File: src/rtl/rs_syndrome_calc.sv
// RS(16,8) syndrome generator over GF(256), primitive polynomial 0x11d.
// Streams one codeword in, highest-degree symbol first, and presents S_0..S_{NSYN-1}.

module gf256mul_dec (
   input  logic [7:0] a_i,
   input  logic [7:0] b_i,
   output logic [7:0] p_o
);
   logic [7:0] aa;

   // Shift-and-add product; each doubling of a is reduced by 0x11d.
   always_comb begin
      p_o = 8'h00;
      aa  = a_i;
      for (int k = 0; k < 8; k++) begin
         if (b_i[k]) p_o = p_o ^ aa;
         aa = {aa[6:0], 1'b0} ^ (aa[7] ? 8'h1d : 8'h00);
      end
   end
endmodule

module rs_syndrome_calc #(
   parameter int N    = 16,
   parameter int NSYN = 8,
   parameter int FCR  = 0
) (
   input  logic              clk,
   input  logic              rst_n,
   input  logic              in_valid,
   output logic              in_ready,
   input  logic [7:0]        in_sym,
   output logic              syn_valid,
   input  logic              syn_ready,
   output logic [8*NSYN-1:0] syn_flat,
   output logic              syn_nonzero
);
   localparam int CW = $clog2(N);

   function automatic logic [7:0] alpha_pow(input int e);
      logic [7:0] v;
      v = 8'h01;
      for (int k = 0; k < e; k++) v = {v[6:0], 1'b0} ^ (v[7] ? 8'h1d : 8'h00);
      return v;
   endfunction

   typedef enum logic {ACCUM, HOLD} state_e;

   state_e                  state_q;
   logic [CW-1:0]           cnt_q;
   logic [NSYN-1:0][7:0]    acc_q;
   logic [NSYN-1:0][7:0]    acc_d;
   logic [NSYN-1:0][7:0]    mul_w;
   logic [8*NSYN-1:0]       syn_q;
   logic                    nonzero_q;
   logic                    accept;
   logic                    last_sym;

   // Valid/ready: a symbol moves when in_valid & in_ready at a rising edge;
   // a result moves when syn_valid & syn_ready. In HOLD, in_ready follows syn_ready
   // so the first symbol of the next word can ride the result handshake.
   assign in_ready    = (state_q == ACCUM) | syn_ready;
   assign accept      = in_valid & in_ready;
   assign last_sym    = (cnt_q == CW'(N - 1));
   assign syn_valid   = (state_q == HOLD);
   assign syn_flat    = syn_q;
   assign syn_nonzero = nonzero_q;

   for (genvar g = 0; g < NSYN; g++) begin : g_syn
      localparam logic [7:0] ROOT = alpha_pow((FCR + g) % 255);

      gf256mul_dec u_mul (
         .a_i (acc_q[g]),
         .b_i (ROOT),
         .p_o (mul_w[g])
      );

      // The first symbol of a word seeds the accumulator, discarding stale contents.
      assign acc_d[g] = (cnt_q == '0) ? in_sym : (mul_w[g] ^ in_sym);
   end

   always_ff @(posedge clk) begin
      if (!rst_n) begin
         state_q   <= ACCUM;
         cnt_q     <= '0;
         acc_q     <= '0;
         syn_q     <= '0;
         nonzero_q <= 1'b0;
      end else begin
         if (accept) begin
            acc_q <= acc_d;
            if (last_sym) begin
               cnt_q     <= '0;
               syn_q     <= acc_d;
               nonzero_q <= |acc_d;
               state_q   <= HOLD;
            end else begin
               cnt_q   <= cnt_q + 1'b1;
               state_q <= ACCUM;
            end
         end else if ((state_q == HOLD) && syn_ready) begin
            state_q <= ACCUM;
         end
      end
   end
endmodule
File: config.mk
export PLATFORM = ihp-sg13g2
export DESIGN_NAME = rs_syndrome_calc
export DESIGN_NICKNAME = d
export VERILOG_FILES = /design/src/rtl/rs_syndrome_calc.sv
export SDC_FILE = /design/constraint.sdc
export NUM_CORES = 1
export LEC_CHECK = 0
export BUFFER_PORTS_ARGS = -buffer_cell sg13g2_buf_2
export CAP_MARGIN = 15
export CORE_ASPECT_RATIO = 2
export CORE_MARGIN = 18
export CORE_UTILIZATION = 55
export DETAILED_ROUTE_END_ITERATION = 8
export GPL_TIMING_DRIVEN = 0
export PLACE_DENSITY = 0.76
export SLEW_MARGIN = 20
export SYNTH_ARGS = -nofsm -noshare
export SYNTH_HDL_FRONTEND = slang
export SYNTH_HIERARCHICAL = 1
export SYNTH_SLANG_ARGS = --single-unit
File: constraint.sdc
create_clock -name clk -period 2.5 [get_ports clk]
set_input_delay 0.125 -clock clk [delete_from_list [all_inputs] [get_ports clk]]
set_output_delay 0.125 -clock clk [all_outputs]
set_load 0.1 [all_outputs]
==> results of run 1 <==
## cells by family after synthesis
kind of cell	count (synthesis)	share of synthesized area, %
AND/OR/NAND/NOR	1038	26.3
XOR/XNOR	663	31.5
AO/OA/AOI/OAI	384	12.0
buffers and inverters	224	8.75
flip-flops	134	21.5
other	2	0.0475
## through the flow
step | hold slack (ns) | TNS, ns | instance area (sq um)
after floorplan | 0.212 | 0 | 33000
after global placement | 0.293 | 0 | 33600
after detailed placement | 0.298 | -0.286 | 34500
after CTS | 0.00327 | 0 | 36800
after global routing | 0.0224 | -0.0168 | 37200
final | 0.0291 | 0 | 37200
## state kept, by name, indices dropped and copies added (netlist names)
register     cells
syn_valid        1
syn_nonzero      1
syn_flat        64
acc_q           64
cnt_q            4
## cells in the mapped netlist, drive strengths merged
cell type | number | area, sq um
and2 | 4 | 36.3
nand3b | 17 | 216
tielo | 1 | 7.26
tiehi | 1 | 7.26
nand4 | 5 | 54.4
or3 | 2 | 25.4
a21o | 9 | 114
nor2b | 25 | 230
nand2 | 485 | 3520
a221oi | 9 | 131
nand2b | 20 | 187
o21ai | 127 | 1150
xnor2 | 474 | 6880
buf | 184 | 2460
or2 | 6 | 54.4
xor2 | 189 | 2740
nor2 | 379 | 2750
a21oi | 176 | 1600
dfrbpq | 134 | 6560
nor4 | 7 | 98.0
nand3 | 53 | 481
and3 | 9 | 114
inv | 40 | 218
a22oi | 63 | 683
and4 | 2 | 29.0
or4 | 2 | 29.0
nor3 | 22 | 200
## critical path: cells and delay by family (launching register included)
kind / cells / cell delay [ns]
buffers and inverters: 2 / 0.24
flip-flops: 1 / 0.22
AND/OR/NAND/NOR: 5 / 0.67
AO/OA/AOI/OAI: 2 / 0.29
XOR/XNOR: 5 / 0.79
## repair_timing
item,CTS,global route
gates resized for setup,2,23
endpoints found under the hold margin,0,0
cloned,0,0
pin swaps,4,36
setup buffers,6,49
endpoints found under the setup margin,1,2
## per-layer routing
| metal | vias up | wire [um] |
|---|---|---|
| Metal5 | - | 188 |
| Metal4 | 33 | 10500 |
| Metal3 | 1220 | 27400 |
| Metal2 | 8048 | 40100 |
| Metal1 | 8841 | - |
## area by class of cell
type	instances	area, sq um
Clock buffer	49	2220
Buffer	184	2460
Timing Repair Buffer	239	1960
Sequential cell	134	6570
Inverter	40	218
Tie cell	332	2410
Fill cell	2864	17400
Multi-Input combinational cell	2085	21400
Clock inverter	6	32.7
## final timing paths
kind | startpoint | to | slack, ns
worst max-delay path | acc_q[46]$_SDFFE_PN0P_ | syn_nonzero$_SDFFE_PN0P_ | 0.14
worst min-delay path | rst_n | syn_flat[57]$_SDFFE_PN0P_ | 0.03
worst max register to register | acc_q[46]$_SDFFE_PN0P_ | syn_nonzero$_SDFFE_PN0P_ | 0.14
worst min register to register | syn_flat[29]$_SDFFE_PN0P_ | syn_flat[29]$_SDFFE_PN0P_ | 0.30
==> impl_metrics.env, run 1 <==
export IMPL_gp_congestion=0.507
export IMPL_fp_dieW_um=203
export IMPL_fin_crit_ns=2.36
export IMPL_status="finished with violations"
export IMPL_synth_ff_latch_count=134
export IMPL_final_cell_mix="nand2_1, xnor2_1, nor2_1"
export IMPL_synth_cells=2445
export IMPL_drive_gt1_share_pct=8.08
export IMPL_start_util_pct=56.0
export IMPL_vias=18142
export IMPL_cts_htree_levels=5
export IMPL_final_common_cell="nand2_1"
export IMPL_ys_warnings_count=11
export IMPL_rows=87
export IMPL_worstPathArrival_ns=2.53
export IMPL_violations="fanout limit"
export IMPL_nWellTaps=0
export IMPL_clk_latency_ns=0.29
export IMPL_areaGrowthSynthToFinish_pct=21.7
export IMPL_grtUsagemetal3_pct=16.6
export IMPL_final_cells=3069
export IMPL_grt_pass1_wl_um=118000
export IMPL_fin_skew_ns=0.00553
export IMPL_top_usage_layer="Metal2"
export IMPL_grt_usage_pct=13.6
export IMPL_r2r_cells=14
export IMPL_drt_wl_total_um=78200
export IMPL_cp_max_fo=8
export IMPL_clockBufferDepth=3
export IMPL_hold_class="in2reg"
export IMPL_grt_pass1_vias=16491
export IMPL_hold_depth=3
export IMPL_antenna_found_initial=0
export IMPL_synth_seq_area_share_pct=21.5
export IMPL_n_antenna_cell=0
export IMPL_design_die_area_sq_um=74900
export IMPL_routed_via_density=5.91
export IMPL_firstDrtPassIters=5
export IMPL_synth_avg_cell_area_sq_um=12.5
export IMPL_die_y_um=370
export IMPL_finalCoreUtilization_pct=68.1
export IMPL_cts_buffers=49
export IMPL_endpoint_kind="flip-flop"
export IMPL_ioPinCount=79
export IMPL_crit_path_top_delay_cell="dfrbpq_1"
export IMPL_drt_initial_drc_count=1701
export IMPL_slew_headroom_pct=83.3
export IMPL_critPathKind="reg2reg"
export IMPL_overflow=0
export IMPL_slowest_delay_ns=0.22
export IMPL_worst_pin_slew_ns=0.418
export IMPL_syn_cell_area_sq_um=30600
export IMPL_fmax_mhz=423
export IMPL_drcViolationCount=0
export IMPL_fin_nets=3077
export IMPL_grt_max_degree=17
export IMPL_wl_per_cell_um=25.5
export IMPL_grt_metal2_usage_pct=38.6
export IMPL_finalSetupViolCount=0
export IMPL_grt_use_metal4_pct=2.11
export IMPL_maxSlewViolCount=0
export IMPL_path_cells="buf_16 -> buf_2 -> xnor2_1 -> xnor2_1 -> xnor2_1 -> nand2_1 -> xnor2_1 -> xnor2_1 -> nand2_1 -> or2_1 -> a221oi_1 -> nand2b_1 -> nor4_2 -> a21oi_1"
export IMPL_fanout_violations=1
export IMPL_max_cap_viol_count=0
export IMPL_setup_ws_ns=0.137
export IMPL_path_clk_slew_ns=0.02
export IMPL_portBuffers=73
export IMPL_cts_tree="done"
export IMPL_root_buffer="buf_16"
export IMPL_hold_viol=0
export IMPL_dp_slack_ns=-0.286
export IMPL_synth_distinct_cells=35
export IMPL_dpl_cell_count=2959
export IMPL_worst_ep_required_time_ns=2.66
export IMPL_crit_path_start_kind="flip-flop"
export IMPL_cts_sinks=134
export IMPL_ant_nets=0
export IMPL_period_share_pct=94.5
export IMPL_crit_top_cell="xnor2_1"
export IMPL_core_sq_um=54600
export IMPL_hpwl_um=62300
export IMPL_cts_hold_buffers=0
Power of run 1 is left out: the tool's default activity adds up to more than one toggle a clock period on the data nets, which glitch-free logic cannot reach.
==> run 2, diff against run 1 <==
--- a/config.mk
+++ b/config.mk
@@ -11,7 +11,6 @@
 export CORE_MARGIN = 18
 export CORE_UTILIZATION = 55
 export DETAILED_ROUTE_END_ITERATION = 8
-export GPL_TIMING_DRIVEN = 0
 export PLACE_DENSITY = 0.76
 export SLEW_MARGIN = 20
 export SYNTH_ARGS = -nofsm -noshare
==> run 2 against run 1 <==
  * The run still ends with fanout limit unresolved
  * Via count shrank 7.5%
  * Final area shrank 6.9%
  * Final cell count decreased by 6.1%
  * Flip-flop and latch count did not move
  * Worst hold slack gained 0.075 ns
  * Global-route usage shrank 1.8 points
  * Clock skew grew 0.0096 ns
  * Clock-buffer cell count stayed put
  * Wire length decreased by 15%
  * Non-clock buffer count down 187
==> impl_metrics.env, run 2 (synthesis gave the netlist of run 1 again) <==
export IMPL_clockBufferDepth=3
export IMPL_fin_skew_ns=0.0152
export IMPL_core_sq_um=54600
export IMPL_hold_depth=3
export IMPL_final_common_cell="nand2_1"
export IMPL_slew_headroom_pct=84.3
export IMPL_hold_viol=0
export IMPL_grt_max_degree=18
export IMPL_hold_class="in2reg"
export IMPL_cts_resized=0
export IMPL_n_antenna_cell=0
export IMPL_maxSlewViolCount=0
export IMPL_cts_htree_levels=5
export IMPL_drcViolationCount=0
export IMPL_r2r_end="syn_nonzero$_SDFFE_PN0P_"
export IMPL_fin_nets=2890
export IMPL_grt_usage_pct=11.8
export IMPL_worstHoldEndpoint="syn_valid$_SDFFE_PN0P_"
export IMPL_dp_slack_ns=0.329
export IMPL_design_die_area_sq_um=74900
export IMPL_gp_congestion=0.545
export IMPL_period_share_pct=88.9
export IMPL_status="finished with violations"
export IMPL_cp_max_fo=8
export IMPL_die_y_um=370
export IMPL_areaGrowthSynthToFinish_pct=13.3
export IMPL_finalSetupViolCount=0
export IMPL_drt_initial_drc_count=1597
export IMPL_vias=16790
export IMPL_wl_per_cell_um=23.1
export IMPL_nWellTaps=0
export IMPL_crit_path_start="acc_q[22]$_SDFFE_PN0P_"
export IMPL_hpwl_um=54400
export IMPL_final_cell_mix="nand2_1, xnor2_1, nor2_1"
export IMPL_rows=87
export IMPL_crit_path_start_kind="flip-flop"
export IMPL_portBuffers=78
export IMPL_worst_ep_required_time_ns=2.68
export IMPL_antenna_found_initial=0
export IMPL_ioPinCount=79
export IMPL_dr_wl_metal4_um=7570
export IMPL_max_cap_viol_count=0
export IMPL_r2r_cells=14
export IMPL_violations="fanout limit"
export IMPL_worstPathArrival_ns=2.40
export IMPL_r2r_slack_ns=0.28
export IMPL_wl_metal3_um=22400
export IMPL_fillers=2989
export IMPL_drt_metal2_wl_um=36700
export IMPL_root_buffer="buf_16"
export IMPL_start_util_pct=56.0
export IMPL_drive_gt1_share_pct=4.68
export IMPL_ant_nets=0
export IMPL_r2r_start="acc_q[22]$_SDFFE_PN0P_"
export IMPL_firstDrtPassIters=5
export IMPL_drt_wl_total_um=66700
export IMPL_path_clk_slew_ns=0.02
export IMPL_grt_pass1_vias=15017
export IMPL_fanout_violations=1
export IMPL_cts_tree="done"
export IMPL_endpoint_kind="flip-flop"
export IMPL_rsz0062_at_grt="no"
export IMPL_clk_latency_ns=0.30
export IMPL_routed_via_density=5.83
export IMPL_fp_dieW_um=203
export IMPL_cts_buffers=49
export IMPL_fin_crit_ns=2.22
export IMPL_fin_tns_setup_ns=0
export IMPL_cts_sinks=134
export IMPL_worst_pin_slew_ns=0.392
export IMPL_fmax_mhz=450
export IMPL_critPathKind="reg2reg"
export IMPL_setup_ws_ns=0.279
export IMPL_hold_start="syn_ready"
export IMPL_grt_pass1_wl_um=103000
export IMPL_overflow=0
-- run 2: worst max-delay path by stage --
| stage | endpoint | slack (ns) | cells after the start |
|---|---|---|---|
| global placement | syn_nonzero$_SDFFE_PN0P_ | 0.31 | 14 |
| detailed placement | syn_nonzero$_SDFFE_PN0P_ | 0.33 | 14 |
| global route | syn_nonzero$_SDFFE_PN0P_ | 0.11 | 14 |
| floorplan | syn_nonzero$_SDFFE_PN0P_ | 0.48 | 15 |
| finish | syn_nonzero$_SDFFE_PN0P_ | 0.28 | 14 |
| CTS | syn_nonzero$_SDFFE_PN0P_ | 0.30 | 14 |
-- run 2: what timing repair did --
item / in CTS / in global routing
setup buffers: 0 / 0
hold endpoints to repair: 2 / 0
hold buffers: 1 / 0
-- run 2: stage by stage --
step | cell area (sq um) | util, % | hold slack, ns | cells
floorplan | 33000 | - | 0.212 | 2775
global placement | 32400 | 59.3 | 0.291 | 2826
detailed placement | 32400 | 59.3 | 0.297 | 2826
CTS | 34600 | 63.4 | 0.0726 | 2882
global route | 34600 | 63.4 | 0.0821 | 2882
finish | 34600 | 63.4 | 0.104 | 2882
-- run 2: critical path, stage by stage, from the launching register on --
cell,delay [ns]
dfrbpq_1,0.23
xnor2_1,0.15
xnor2_1,0.30
nand2_1,0.14
xnor2_1,0.12
xnor2_1,0.09
xnor2_1,0.11
xnor2_1,0.16
xnor2_1,0.14
nand3_1,0.10
o21ai_1,0.07
a22oi_1,0.10
nor4_1,0.15
and4_1,0.18
a21oi_1,0.06
-- run 2: final cells by class --
cell class	count	area, sq um	area share [%]
Inverter	40	218	0.628
Tie cell	332	2410	6.95
Multi-Input combinational cell	2085	21300	61.6
Clock inverter	6	32.7	0.0943
Sequential cell	134	6560	18.9
Clock buffer	49	2220	6.41
Timing Repair Buffer	236	1870	5.39
-- run 2: layer usage --
layer	GRT usage, %	vias to the layer above	part of all wire (%)
Metal1	-	8450	-
Metal2	34.9	7382	55
Metal3	13.7	943	34
Metal4	1.38	15	11
Metal5	0	-	0.11
Power of run 2 is left out for the same reason.
==> run 3, diff against run 2 <==
--- a/config.mk
+++ b/config.mk
@@ -7,7 +7,7 @@
 export LEC_CHECK = 0
 export BUFFER_PORTS_ARGS = -buffer_cell sg13g2_buf_2
 export CAP_MARGIN = 15
-export CORE_ASPECT_RATIO = 2
+export CORE_ASPECT_RATIO = 0.9
 export CORE_MARGIN = 18
 export CORE_UTILIZATION = 55
 export DETAILED_ROUTE_END_ITERATION = 8
==> run 3 against run 2 <==
  * Utilization shrank 1.0 points
  * Sequential share of layout area increased by 0.38 points
  * Largest cell class unchanged
  * Critical endpoint unchanged
  * Final area decreased by 2.0%
  * The flow still finishes with violations (fanout limit)
  * Clock skew decreased by 0.0061 ns
==> impl_metrics.env, run 3 (synthesis gave the netlist of run 1 again) <==
export IMPL_grt_metal2_usage_pct=28.2
export IMPL_cts_htree_levels=5
export IMPL_antenna_found_initial=0
export IMPL_n_antenna_cell=0
export IMPL_final_cell_mix="nand2_1, xnor2_1, nor2_1"
export IMPL_gp_congestion=0.485
export IMPL_fillers=3046
export IMPL_wl_per_cell_um=22.1
export IMPL_hold_depth=4
export IMPL_overflow=0
export IMPL_worst_pin_slew_ns=0.404
export IMPL_status="finished with violations"
export IMPL_max_cap_viol_count=0
export IMPL_violations="fanout limit"
export IMPL_drt_wl_total_um=63800
export IMPL_design_die_area_sq_um=73900
export IMPL_worstPathArrival_ns=2.50
export IMPL_start_util_pct=56.2
export IMPL_cts_tree="done"
export IMPL_top_usage_layer="Metal2"
export IMPL_fin_tns_setup_ns=0
export IMPL_nWellTaps=0
export IMPL_drcViolationCount=0
export IMPL_grt_pass1_wl_um=102000
export IMPL_endpoint_kind="flip-flop"
export IMPL_grt_usage_pct=11.2
export IMPL_crit_path_start_kind="flip-flop"
export IMPL_cts_sinks=134
export IMPL_finalSetupViolCount=0
export IMPL_hpwl_um=50100
export IMPL_maxSlewViolCount=0
export IMPL_grt_use_metal4_pct=0.219
export IMPL_root_buffer="buf_8"
export IMPL_path_clk_slew_ns=0.03
export IMPL_worst_ep_required_time_ns=2.76
export IMPL_period_share_pct=89.7
export IMPL_fin_skew_ns=0.00912
export IMPL_fin_crit_ns=2.24
export IMPL_ioPinCount=79
export IMPL_rsz0062_at_grt="no"
export IMPL_grtUsagemetal3_pct=17.5
export IMPL_drt_initial_drc_count=1069
export IMPL_drive_gt1_share_pct=4.82
export IMPL_cts_resized=0
export IMPL_fp_dieW_um=285
export IMPL_ant_nets=0
export IMPL_fmax_mhz=446
export IMPL_final_common_cell="nand2_1"
export IMPL_cts_buffers=49
export IMPL_rows=58
export IMPL_slew_headroom_pct=83.9
export IMPL_firstDrtPassIters=5
export IMPL_cts_setup_buffers=0
export IMPL_clockBufferDepth=3
export IMPL_fin_nets=2891
export IMPL_hold_class="in2reg"
export IMPL_cp_max_fo=4
export IMPL_critPathKind="reg2reg"
export IMPL_routed_via_density=5.65
export IMPL_fanout_violations=1
export IMPL_areaGrowthSynthToFinish_pct=11.0
export IMPL_core_sq_um=54400
export IMPL_grt_pass1_vias=15873
export IMPL_r2r_cells=12
export IMPL_hold_viol=0
export IMPL_grt_max_degree=18
export IMPL_clk_latency_ns=0.38
export IMPL_vias=16298
export IMPL_die_y_um=260
export IMPL_portBuffers=78
==> run 3: cell type report <==
type | instances | area, sq um | share of cell area [%]
Multi-Input combinational cell | 2085 | 21300 | 62.8
Sequential cell | 134 | 6560 | 19.3
Tie cell | 332 | 2410 | 7.10
Timing Repair Buffer | 237 | 1900 | 5.59
Clock buffer | 49 | 1500 | 4.43
Inverter | 40 | 218 | 0.641
Clock inverter | 6 | 32.7 | 0.0962
==> run 3: stage by stage <==
stage	cell area, sq um	hold WS (ns)	utilization [%]	setup WS, ns	std cells
6_report	34000	0.0482	62.4	0.258	2883
2_1_floorplan	33000	0.212	-	0.483	2775
3_3_place_gp	32400	0.293	59.5	0.388	2826
4_1_cts	34000	0.0103	62.4	0.291	2883
5_1_grt	34000	0.0223	62.4	0.0837	2883
3_5_place_dp	32400	0.297	59.5	0.328	2826
==> run 3: layer usage <==
layer | wire length [um] | vias up
Metal2 | 32900 | 7290
Metal4 | 3520 | 5
Metal1 | - | 8425
Metal3 | 27300 | 578
Metal5 | 92 | -
==> run 3: critical path, cell delays in order (launching register included) <==
cell and delay [ns]:
dfrbpq_1 0.24, xnor2_1 0.18, xnor2_1 0.19, xnor2_1 0.25
nand2_1 0.12, xnor2_1 0.12, xnor2_1 0.19, nand2_1 0.13
or2_1 0.15, a221oi_1 0.19, nand2b_1 0.11, nor4_2 0.16
a21oi_1 0.08
==> run 3: path summary, 6_finish.rpt <==
| check | start | slack (ns) | end |
|---|---|---|---|
| setup / recovery | acc_q[46]$_SDFFE_PN0P_ | 0.26 | syn_nonzero$_SDFFE_PN0P_ |
| hold / removal | in_valid | 0.05 | cnt_q[0]$_SDFFE_PN0P_ |
| setup reg to reg | acc_q[46]$_SDFFE_PN0P_ | 0.26 | syn_nonzero$_SDFFE_PN0P_ |
| hold reg to reg | syn_flat[4]$_SDFFE_PN0P_ | 0.30 | syn_flat[4]$_SDFFE_PN0P_ |
==> run 3: what timing repair did <==
item                                   CTS  global route
setup endpoints to repair                0             0
hold buffers                             2             0
endpoints found under the hold margin    3             0
Power of run 3 is left out for the same reason.
